`config.mk`:
```
export PLATFORM = ihp-sg13g2
export DESIGN_NAME = and32
export DESIGN_NICKNAME = d
export VERILOG_FILES = /design/src/rtl/and32.sv
export SDC_FILE = /design/constraint.sdc
export NUM_CORES = 1
export LEC_CHECK = 0
export BUFFER_PORTS_ARGS = -buffer_cell sg13g2_buf_2
export CAP_MARGIN = 10
export CORE_MARGIN = 25
export CORE_UTILIZATION = 30
export DETAILED_ROUTE_END_ITERATION = 12
export PLACE_DENSITY = 0.62
export SLEW_MARGIN = 0
export SYNTH_ARGS = -nofsm -noshare
export SYNTH_HDL_FRONTEND = slang
export SYNTH_SLANG_ARGS = --single-unit
```
`constraint.sdc`:
```
create_clock -name clk -period 2.6 [get_ports clk]
set_clock_uncertainty 0.15 [all_clocks]
set_input_delay 0.26 -clock clk [delete_from_list [all_inputs] [get_ports clk]]
set_output_delay 0.26 -clock clk [all_outputs]
set_load 0.1 [all_outputs]
```
`src/rtl/and32.sv`:
```
// 32-bit bitwise AND with combinational and registered results.
// Ports: clk, rst_n (sync, active-low), a, b, in_valid -> out (comb),
//   out_q, out_valid, zero, ones, popcnt, parity (registered).
module and32 (
  input  logic        clk,
  input  logic        rst_n,
  input  logic [31:0] a,
  input  logic [31:0] b,
  input  logic        in_valid,
  output logic [31:0] out,
  output logic [31:0] out_q,
  output logic        out_valid,
  output logic        zero,
  output logic        ones,
  output logic [5:0]  popcnt,
  output logic        parity
);

  logic [31:0] res;
  logic [5:0]  cnt;

  assign res = a & b;
  assign out = res;

  // 6-bit count so an all-ones result reads 32 without wrapping
  always_comb begin
    cnt = '0;
    for (int i = 0; i < 32; i++) begin
      cnt = cnt + {5'd0, res[i]};
    end
  end

  always_ff @(posedge clk) begin
    if (!rst_n) begin
      out_q     <= '0;
      out_valid <= 1'b0;
      zero      <= 1'b1;
      ones      <= 1'b0;
      popcnt    <= '0;
      parity    <= 1'b0;
    end else begin
      out_valid <= in_valid;
      if (in_valid) begin
        out_q  <= res;
        zero   <= (res == '0);
        ones   <= (res == '1);
        popcnt <= cnt;
        parity <= ^res;
      end
    end
  end

endmodule

```
# After elaboration in Yosys (flattened, before gate mapping)
# Cells that the tools add are included.
dict set report op_classes {
  add_sub_neg 31
  div 0
  n_bitwise 1
  n_lt_le_gt_ge 0
  n_reduce_logical 2
  n_mux 0
  n_shift 0
  mul 0
  n_eq_ne 1
}
# op n
set ops {}
lappend ops {{$add 6x1->6} 26}
lappend ops {{$and 32x32->32} 1}
lappend ops {{$eq 32x32->1 const B} 1}
lappend ops {{$logic_not 32->1} 1}
lappend ops {{$reduce_xor 32->1} 1}
lappend ops {{$add 5x1->6} 1}
lappend ops {{$add 4x1->5} 1}
lappend ops {{$add 3x1->4} 1}
lappend ops {{$add 2x1->3} 1}
lappend ops {{$add 1x1->2} 1}
dict set report word_totals {
  romBits 0
  elab_cells 41
  mem_count 0
  reg_bits 42
  inputBits 67
  ram_bits 0
  out_inout_bits 74
  latchBits 0
}

# Logic depth before layout (Yosys ltp)
# Gate-level depths: netlist of run 1.
dict set report logic_depth {
  word_depth 32
  depth_mapped 16
}

# Least setup slack after synthesis of run 1
# OpenSTA, ideal clock, no wires.
dict set report synth_timing {
  path_kind {input-to-reg}
  from {input port b[5]}
  to {register popcnt[3]}
  path_slack_ns -0.180
  setup_time_ns 0.124
  n_path_buf 2
  cell_stages 16
  t_arrival_ns 2.506
  path_cell_list {and2_1 xor2_1 xnor2_1 a21o_1 buf_2 a21oi_1 or4_1 and3_2 nor2_1 xnor2_1 xor2_1 a22oi_1 buf_4 or4_1 and4_1 a21oi_2}
}
dict set report synth_between {
  elab_chain_len 28
}
# item line_no
set synth_rtl {}
lappend synth_rtl {{start: declaration} 8} ;# input logic [31:0] b,
lappend synth_rtl {{$and 32x32->32} 22} ;# assign res = a & b;
lappend synth_rtl {{$add 5x1->6} 29} ;# cnt = cnt + {5'd0, res[i]};
lappend synth_rtl {{$add 6x1->6 (26 in a row)} 29}
lappend synth_rtl {{end signal: assignment} 47} ;# popcnt <= cnt;
lappend synth_rtl {{end: declaration} 15} ;# output logic [5:0] popcnt,
# No other way between the ends.
# A chain may end at the register's enable or synchronous reset.

# Worst setup path after layout of run 1
dict set report layout_timing {
  from {input port b[15]}
  to {register popcnt[3]}
}
dict set report layout_between {
  elab_chain_len 18
}
# item line_no
set layout_rtl {}
lappend layout_rtl {{$and 32x32->32} 22}
lappend layout_rtl {{$add 6x1->6 (17 in a row)} 29}
# No other way between the ends.

==> results of run 1 <==
## through the flow
stage / instance area, um^2 / worst slack, ns
6_report: 8000 / 0.0695
3_3_place_gp: 7630 / 0.00577
5_1_grt: 8000 / -0.0683
3_5_place_dp: 7630 / -0.0627
2_1_floorplan: 6170 / -0.0114
4_1_cts: 7880 / 0.113
## timing repair
action                                  4_1_cts  5_1_grt
setup buffers                                 0        5
endpoints found under the setup margin        0        4
hold buffers                                  0        0
resized for setup                             0        7
## flip-flops by register name, summed over array words and instances (netlist names)
| signal | flops |
|---|---|
| out_q | 32 |
| popcnt | 5 |
| zero | 1 |
| parity | 1 |
| ones | 1 |
| out_valid | 1 |
## worst register-to-register path: cells and delay by family (launching register included)
kind,cells,stage delay [ns]
simple gates,2,0.21
compound gates,1,0.08
flops,1,0.17
## kinds of logic after synthesis
group | after synthesis | synth area share
other cells | 1 | 0.00125
compound gates | 83 | 0.138
xor+xnor | 57 | 0.142
mux | 3 | 0.00965
buf+inv | 52 | 0.0685
simple gates | 204 | 0.295
flops | 41 | 0.345
## metal layers
| metal | global-route usage | wire length, um |
|---|---|---|
| Metal3 | 0.0906 | 6560 |
| Metal5 | 0 | 0 |
| Metal2 | 0.164 | 9890 |
| Metal4 | 0.00111 | 371 |
## report_power, final
part / switching, W / internal, W / total, W
registers: 0.0000140 / 0.000921 / 0.000935
logic: 0.000806 / 0.000491 / 0.00130
clock network: 0.000190 / 0.000263 / 0.000453
total: 0.00101 / 0.00167 / 0.00269
## synthesized netlist by cell type (all sizes together)
cell	count
a21o	3
a221oi	1
nand3	3
a22oi	9
nand2b	2
and2	18
nor4	7
or2	4
a21oi	51
dfrbpq	41
nor2b	1
xnor2	44
nand4	10
nor2	28
inv	26
or4	4
and3	1
nor3	8
or3	1
xor2	13
buf	26
o21ai	19
tiehi	1
mux2	3
and4	5
nand2	112
## how the worst max path moves through the flow
stage | startpoint | cells after the start | endpoint
after global routing | b[15] | 16 | popcnt[4]
after floorplan | a[15] | 16 | popcnt[3]
final | b[15] | 18 | popcnt[3]
after detailed placement | a[15] | 18 | popcnt[2]
after CTS | a[15] | 19 | popcnt[3]
after global placement | a[15] | 18 | popcnt[3]
## final cells by class
class                      count  area (um^2)  share of cell area
clock buffer                   9          212              0.0265
clock inverter                 7         38.1             0.00477
inverter                      26          172              0.0216
multi-input combinational    347         3430               0.429
sequential                    41         2010               0.251
tie                           41          298              0.0372
timing repair buffer         207         1830               0.229
==> impl_metrics.json, run 1 <==
{
  "io_buffers": 140,
  "final_nets": 740,
  "worstHoldStart": "rst_n",
  "hold_path_end": "popcnt[4]",
  "synthCells": 441,
  "totalPowerFinal_w": 0.00269,
  "synth_area_leader_cell": "dfrbpq_1",
  "critPathTopFamily": "simple AND/OR/NAND/NOR gates",
  "grt_pass1_wl_um": 24800,
  "tightest_slew_ns": 0.252,
  "n_fill_cell": 1239,
  "synth_cell_type_count": 39,
  "path_class": "primary input to flip-flop",
  "finalMaxSlewViolations": 0,
  "io-pin-count": 141,
  "die_w_um": 189,
  "worst_hold_slack_ns": 0.135,
  "r2r_start": "popcnt[3]",
  "rsz0062_at_grt": "yes",
  "synth_seq_area_share": 0.345,
  "drt_wl_total_um": 16800,
  "holdCritPathClass": "primary input to flip-flop",
  "startpoint_type": "primary input",
  "layout-drive-gt1-share": 0.271,
  "maxCapViolations": 0,
  "via_count": 3565,
  "final_cells": 678,
  "overflow": 0,
  "n_antenna_cell": 0,
  "rrSetupSlack_ns": 1.87,
  "fp-row-count": 36,
  "relSlewSlack": 0.900,
  "ys_ff_latch": 41,
  "cts_tree": "done",
  "power_leakage_nw": 711,
  "die-area_mm2": 0.0359,
  "fin_util": 0.424,
  "final_common_cell": "buf_2",
  "r2r_cells": 3,
  "ys_warn_count": 1,
  "core-area_mm2": 0.0189,
  "drc": 0,
  "synthTopCellsByArea": "dfrbpq_1 (34%), nand2_1 (13%), xnor2_1 (11%), a21oi_1 (7.3%), nor2_1 (3.5%)",
  "gp_routability_congestion": 0.547,
  "clk_latency_ns": 0.17,
  "final_antenna_net_count": 0,
  "numCtsBuffers": 9,
  "setup_viol": 0,
  "worstPathCellList": "buf_16 -> nand2_2 -> inv_8 -> xnor2_1 -> buf_2 -> mux2_1 -> a22oi_1 -> a221oi_1 -> or4_1 -> and3_2 -> nor2_1 -> xnor2_1 -> xor2_1 -> a22oi_1 -> buf_4 -> nor4_1 -> nor3_1 -> a21oi_2",
  "start_util": 0.309,
  "cts-root-to-sink-buffers": 2,
  "clk_pin_slew_worst_paths_ns": 0.03,
  "cp-end-kind": "flip-flop",
  "fmax_mhz": 395,
  "status": "completed",
  "drtIter0Drc": 158,
  "firstDrtPassIters": 4,
  "cts_sinks": 41,
  "taps": 0,
  "finalHoldViolations": 0,
  "arrival_ns": 2.43,
  "timing.rr.end": "popcnt[3]",
  "slowest_delay_ns": 0.28,
  "vias_per_cell": 5.26,
  "cp_max_fo": 4,
  "hpwl_um": 14600,
  "hold_depth": 3,
  "layout_common_cells": "buf_2 (140), nand2_1 (106), buf_1 (63)",
  "drv_fanout": 0,
  "synth_top_area_share": 0.345,
  "htree_levels": 3,
  "grt_use_total": 0.0617,
  "antenna_found_initial": 0,
  "slowest_stage": "or4_1",
  "post-route-period-util": 0.973,
  "avgSynthCellArea_um2": 13.2,
  "die_h_um": 189,
  "dpl.cell_count": 657,
  "root_buffer": "buf_8",
  "syn_to_final_growth_pct": 37.2,
  "peakVddDrop_v": 0.00514,
  "worst-path-buf-inv": 4,
  "fin_setup_tns_ns": 0,
  "grt_max_degree": 9,
  "cp_data_required_time_ns": 2.50,
  "p_per_area_mw_per_mm2": 336,
  "syn_area_mm2": 0.00583,
  "grt_pass1_vias": 3667,
  "post-route-min-period_ns": 2.53,
  "wl_per_cell_um": 24.8
}
Power figures use the tool's default switching activity.
==> run 2, diff against run 1 <==
--- a/config.mk
+++ b/config.mk
@@ -8,9 +8,10 @@
 export BUFFER_PORTS_ARGS = -buffer_cell sg13g2_buf_2
 export CAP_MARGIN = 10
 export CORE_MARGIN = 25
-export CORE_UTILIZATION = 30
+export CORE_UTILIZATION = 47
+export CTS_BUF_LIST = sg13g2_buf_4 sg13g2_buf_8
 export DETAILED_ROUTE_END_ITERATION = 12
-export PLACE_DENSITY = 0.62
+export PLACE_DENSITY = 0.87
 export SLEW_MARGIN = 0
 export SYNTH_ARGS = -nofsm -noshare
 export SYNTH_HDL_FRONTEND = slang
==> run 2 against run 1 <==
Sequential power hardly changed. Wire length is 0.28% higher. Critical path depth is 2 higher. Via count is 4.0% higher. Power is 4.3% lower. Critical path type unchanged. Global-route usage is 2.5 points higher. Clock-buffer cell count stayed put. Die area is 27% lower.
==> impl_metrics.json, run 2 (synthesis gave the netlist of run 1 again) <==
{
  "status": "completed",
  "layout_common_cells": "buf_2 (144), nand2_1 (106), buf_1 (58)",
  "finalHoldViolations": 0,
  "largest_register": "out_q",
  "totalPowerFinal_w": 0.00257,
  "layout-drive-gt1-share": 0.275,
  "drt_wl_total_um": 16900,
  "p_int_w": 0.00155,
  "die_w_um": 161,
  "relSlewSlack": 0.887,
  "finalMaxSlewViolations": 0,
  "start_util": 0.479,
  "cts_tree": "done",
  "cts-root-to-sink-buffers": 2,
  "r2r_start": "popcnt[3]",
  "post-route-min-period_ns": 2.53,
  "worstHoldStart": "rst_n",
  "worst-path-buf-inv": 6,
  "worstPathCellList": "buf_2 -> nand2_2 -> inv_8 -> xnor2_1 -> buf_2 -> mux2_1 -> a22oi_1 -> a221oi_1 -> or4_1 -> a21oi_2 -> xnor2_1 -> buf_1 -> nand2_2 -> a21oi_2 -> xor2_1 -> buf_2 -> buf_1 -> nor3_1 -> nor3_1 -> a21oi_2",
  "arrival_ns": 2.50,
  "firstDrtPassIters": 4,
  "numCtsBuffers": 9,
  "final_antenna_net_count": 0,
  "drc": 0,
  "fmax_mhz": 395,
  "crit_start": "b[15]",
  "cts_sinks": 41,
  "root_buffer": "buf_4",
  "wl_per_cell_um": 25.1,
  "final_nets": 735,
  "grt_max_degree": 9,
  "cp-end-kind": "flip-flop",
  "die-area_mm2": 0.0260,
  "p_clk_frac": 0.116,
  "via_count": 3708,
  "startpoint_type": "primary input",
  "p_per_area_mw_per_mm2": 329,
  "core-area_mm2": 0.0122,
  "overflow": 0,
  "antenna_found_initial": 0,
  "clk_pin_slew_worst_paths_ns": 0.05,
  "switching_power_w": 0.00102,
  "fin_setup_tns_ns": 0,
  "taps": 0,
  "syn_to_final_growth_pct": 34.0,
  "tightest_slew_ns": 0.285,
  "die_h_um": 161,
  "drv_fanout": 0,
  "maxCapViolations": 0,
  "vias_per_cell": 5.51,
  "gp_routability_congestion": 0.578,
  "cp_data_required_time_ns": 2.57,
  "clk_latency_ns": 0.24,
  "slowest_stage": "or4_1",
  "cp_max_fo": 6,
  "final-seq-area_mm2": 0.00201,
  "post-route-period-util": 0.973,
  "hpwl_um": 14400,
  "io-pin-count": 141,
  "setup_viol": 0,
  "slowest_delay_ns": 0.28,
  "multi_input_area_mm2": 0.00343,
  "holdCritPathClass": "primary input to flip-flop",
  "reg.largest.list": "out_q x32, popcnt x5",
  "grt_pass1_wl_um": 25100,
  "final_common_cell": "buf_2",
  "n_antenna_cell": 0,
  "io_buffers": 140,
  "drtIter0Drc": 214,
  "largest_register_ffs": 32,
  "grt_use_total": 0.0867,
  "p_sw_frac": 0.397,
  "n_fill_cell": 676,
  "combPwrFrac": 0.521,
  "htree_levels": 3,
  "rrSetupSlack_ns": 1.85,
  "path_class": "primary input to flip-flop",
  "grt_pass1_vias": 3624,
  "power_leakage_nw": 308,
  "p_seq_frac": 0.363,
  "peakVddDrop_v": 0.00434,
  "rsz0062_at_grt": "yes",
  "fp-row-count": 29,
  "critPathTopFamily": "simple AND/OR/NAND/NOR gates"
}
==> run 2: cell type report <==
type                    instances  share of cell area
clock buffers                   9              0.0167
clock inverters                 7             0.00488
inverters                      26              0.0221
multi-input cells             347               0.440
flip-flops and latches         41               0.257
tie cells                      41              0.0381
repair buffers                202               0.221
==> run 2: worst paths after layout <==
| kind | depth (start not counted) | to |
|---|---|---|
| worst min-delay path | 3 | parity |
| worst max-delay path | 20 | popcnt[3] |
| worst max register to register | 3 | popcnt[3] |
| worst min register to register | 2 | parity |
==> run 2: worst reg2reg max path, stage by stage, from the launching register on <==
cell and delay (ns):
dfrbpq_1 0.19, nor2b_1 0.08, nor3_1 0.14, a21oi_2 0.08
==> run 2: per-layer routing <==
| metal | wire [um] | vias to the layer above | part of all wire | GRT usage |
|---|---|---|---|---|
| Metal1 | - | 1898 | - | - |
| Metal2 | 9140 | 1627 | 0.54 | 0.232 |
| Metal3 | 6640 | 183 | 0.39 | 0.123 |
| Metal4 | 1090 | 0 | 0.065 | 0.00557 |
| Metal5 | 0 | - | 0 | 0 |
==> run 2: timing repair <==
action                     4_1_cts  5_1_grt
resized for setup                0        4
setup endpoints to repair        0        4
hold buffers                     0        0
hold endpoints to repair         0        0
setup buffers                    0        9
==> run 2: metrics by stage <==
stage / worst slack [ns] / cells / cell area, um^2 / utilization / hold WS (ns)
3_3_place_gp: -0.0238 / 648 / 7560 / 0.622 / 0.124
5_1_grt: -0.0223 / 673 / 7810 / 0.642 / 0.0557
2_1_floorplan: -0.0114 / 481 / 6170 / - / 0.209
3_5_place_dp: -0.161 / 648 / 7560 / 0.622 / 0.135
6_report: 0.0713 / 673 / 7810 / 0.642 / 0.0668
4_1_cts: 0.0290 / 664 / 7720 / 0.635 / 0.0545
==> run 2: power by group through the flow <==
stage / logic [W] / clock network (W) / registers, W
after floorplan: 0.000803 / 0 / 0.00111
after global placement: 0.00119 / 0 / 0.000942
after detailed placement: 0.00124 / 0 / 0.000944
after CTS: 0.00125 / 0.000312 / 0.000932
after global routing: 0.00143 / 0.000341 / 0.000934
final: 0.00134 / 0.000298 / 0.000932
==> run 3, diff against run 2 <==
--- a/config.mk
+++ b/config.mk
@@ -8,10 +8,11 @@
 export BUFFER_PORTS_ARGS = -buffer_cell sg13g2_buf_2
 export CAP_MARGIN = 10
 export CORE_MARGIN = 25
-export CORE_UTILIZATION = 47
+export CORE_UTILIZATION = 52
 export CTS_BUF_LIST = sg13g2_buf_4 sg13g2_buf_8
 export DETAILED_ROUTE_END_ITERATION = 12
-export PLACE_DENSITY = 0.87
+export GPL_TIMING_DRIVEN = 0
+export PLACE_DENSITY = 0.91
 export SLEW_MARGIN = 0
 export SYNTH_ARGS = -nofsm -noshare
 export SYNTH_HDL_FRONTEND = slang
==> constraint.sdc (replaced) <==
create_clock -name clk -period 2.61 [get_ports clk]
set_clock_uncertainty 0.15 [all_clocks]
set_input_delay 0.261 -clock clk [delete_from_list [all_inputs] [get_ports clk]]
set_output_delay 0.261 -clock clk [all_outputs]
set_load 0.1 [all_outputs]
==> run 3 against run 2 <==
Register-to-register slack about the same. Critical path type unchanged. Worst hold slack better by 0.0081 ns. Sequential power barely moved. Critical path depth decreased by 4. Highest routed layer is now Metal5. Non-clock buffer count down 7. Largest power group unchanged. Sequential cell count stayed put. Utilization rose by 8.9 points. Cell count fell by 1.0%. Global-route usage up 0.49 points. Setup slack lost 0.061 ns. Power shrank 2.9%.
==> impl_metrics.json, run 3 (synthesis gave the netlist of run 1 again) <==
{
  "root_buffer": "buf_4",
  "slowest_stage": "or4_1",
  "gp_routability_congestion": 0.569,
  "cp-end-kind": "flip-flop",
  "final_cells": 666,
  "finalMaxSlewViolations": 0,
  "clk_pin_slew_worst_paths_ns": 0.04,
  "clk_latency_ns": 0.23,
  "path_class": "primary input to flip-flop",
  "wl_metal3_um": 6230,
  "combPwrFrac": 0.512,
  "grt_pass1_vias": 3539,
  "startpoint_type": "primary input",
  "dpl.cell_count": 632,
  "p_clk_frac": 0.116,
  "fmax_mhz": 385,
  "final_antenna_net_count": 0,
  "layout-drive-gt1-share": 0.287,
  "via_count": 3706,
  "status": "completed",
  "arrival_ns": 2.55,
  "drc": 0,
  "p_seq_frac": 0.372,
  "totalPowerFinal_w": 0.00249,
  "p_sw_frac": 0.391,
  "fp-row-count": 27,
  "finalHoldViolations": 0,
  "pre_cts_ws_ns": -0.271,
  "grt_max_degree": 9,
  "io-pin-count": 141,
  "p_per_area_mw_per_mm2": 318,
  "rsz0062_at_grt": "yes",
  "critPathTopFamily": "XOR/XNOR gates",
  "vias_per_cell": 5.56,
  "cp_data_required_time_ns": 2.57,
  "n_fill_cell": 529,
  "switching_power_w": 0.000976,
  "largest_register_ffs": 32,
  "numCtsBuffers": 9,
  "power_leakage_nw": 225,
  "wl_metal4_um": 1270,
  "syn_to_final_growth_pct": 34.7,
  "cts-root-to-sink-buffers": 2,
  "tightest_slew_ns": 0.256,
  "cp_max_fo": 5,
  "overflow": 0,
  "worst-path-buf-inv": 2,
  "post-route-min-period_ns": 2.60,
  "p_int_w": 0.00152,
  "drt_wl_total_um": 17000,
  "drt-metal2-wl_um": 9460,
  "worstPathCellList": "buf_2 -> and2_2 -> xnor2_1 -> buf_2 -> mux2_2 -> or3_1 -> and4_1 -> or4_1 -> a21oi_2 -> xnor2_1 -> xor2_1 -> xnor2_1 -> xnor2_1 -> xor2_1 -> nor2_2 -> nor3_2",
  "final_nets": 728,
  "wl_per_cell_um": 25.5,
  "layout_common_cells": "buf_2 (144), nand2_1 (105), a21oi_1 (47)",
  "firstDrtPassIters": 4,
  "core-area_mm2": 0.0107,
  "largest_register": "out_q",
  "n_antenna_cell": 0,
  "reg.largest.list": "out_q x32, popcnt x5",
  "io_buffers": 139,
  "post-route-period-util": 0.996,
  "relSlewSlack": 0.898,
  "die-area_mm2": 0.0243,
  "holdCritPathClass": "primary input to flip-flop",
  "final_common_cell": "buf_2",
  "die_w_um": 156,
  "taps": 0,
  "cts_sinks": 41,
  "die_h_um": 156,
  "maxCapViolations": 0,
  "start_util": 0.543,
  "drtIter0Drc": 302,
  "setup_ws_ns": 0.0107,
  "fin_util": 0.731,
  "cts_tree": "done",
  "drv_fanout": 0,
  "hpwl_um": 14300,
  "grt_use_total": 0.0916,
  "antenna_found_initial": 0,
  "crit_top_cell": "xnor2_1",
  "peakVddDrop_v": 0.00705,
  "grt_pass1_wl_um": 24500,
  "htree_levels": 3,
  "slowest_delay_ns": 0.25,
  "setup_viol": 0
}
[run 3: cell types whose count changed in the layout (fill, tap and decap cells not counted), sizes merged]
| cell | change |
|---|---|
| buf | -7 |
[run 3: per-stage QoR]
step	TNS, ns	area [um^2]	hold slack [ns]
global route	-0.171	7850	0.0627
floorplan	-0.00243	6170	0.210
detailed placement	-1.14	7520	0.138
finish	0	7850	0.0749
CTS	0	7710	0.0642
global placement	-0.791	7430	0.125
[run 3: cell type report]
type / instances / area (um^2) / area share
clock inverters: 7 / 38.1 / 0.00486
flip-flops and latches: 41 / 2010 / 0.256
inverters: 26 / 172 / 0.0220
plain buffers: 24 / 220 / 0.0280
tie cells: 41 / 298 / 0.0379
multi-input cells: 347 / 3430 / 0.437
repair buffers: 171 / 1550 / 0.197
clock buffers: 9 / 131 / 0.0166
[run 3: tightest hold or removal path, stage by stage]
cell	delay, ns
buf_8	0.07
inv_4	0.04
nor2_1	0.05
[run 3: final timing paths]
kind                                start         to  slack, ns  depth (start not counted)
worst min register to register  popcnt[0]  popcnt[0]       0.15                          2
worst min-delay path             in_valid  out_valid       0.07                          3
worst max register to register  popcnt[3]  popcnt[3]       1.84                          3
worst max-delay path                a[13]  popcnt[2]       0.01                         16
[run 3: power groups by stage]
stage,Clock [W],Sequential (W),Combinational (W)
floorplan,0,0.00110,0.000800
global placement,0,0.000938,0.00115
detailed placement,0,0.000940,0.00119
CTS,0.000299,0.000929,0.00119
global route,0.000323,0.000932,0.00137
finish,0.000289,0.000929,0.00128
[run 3: layer usage]
metal	up-vias	track usage	part of all wire
Metal1	1893	-	-
Metal2	1632	0.256	0.56
Metal3	176	0.124	0.37
Metal4	5	0.00227	0.075
Metal5	-	0	0.0019
[run 3: what timing repair did]
item                                    CTS  global route
hold buffers                              0             0
resized for setup                         0             6
endpoints found under the setup margin    3             4
pin swaps                                 2            24
setup buffers                             3            17
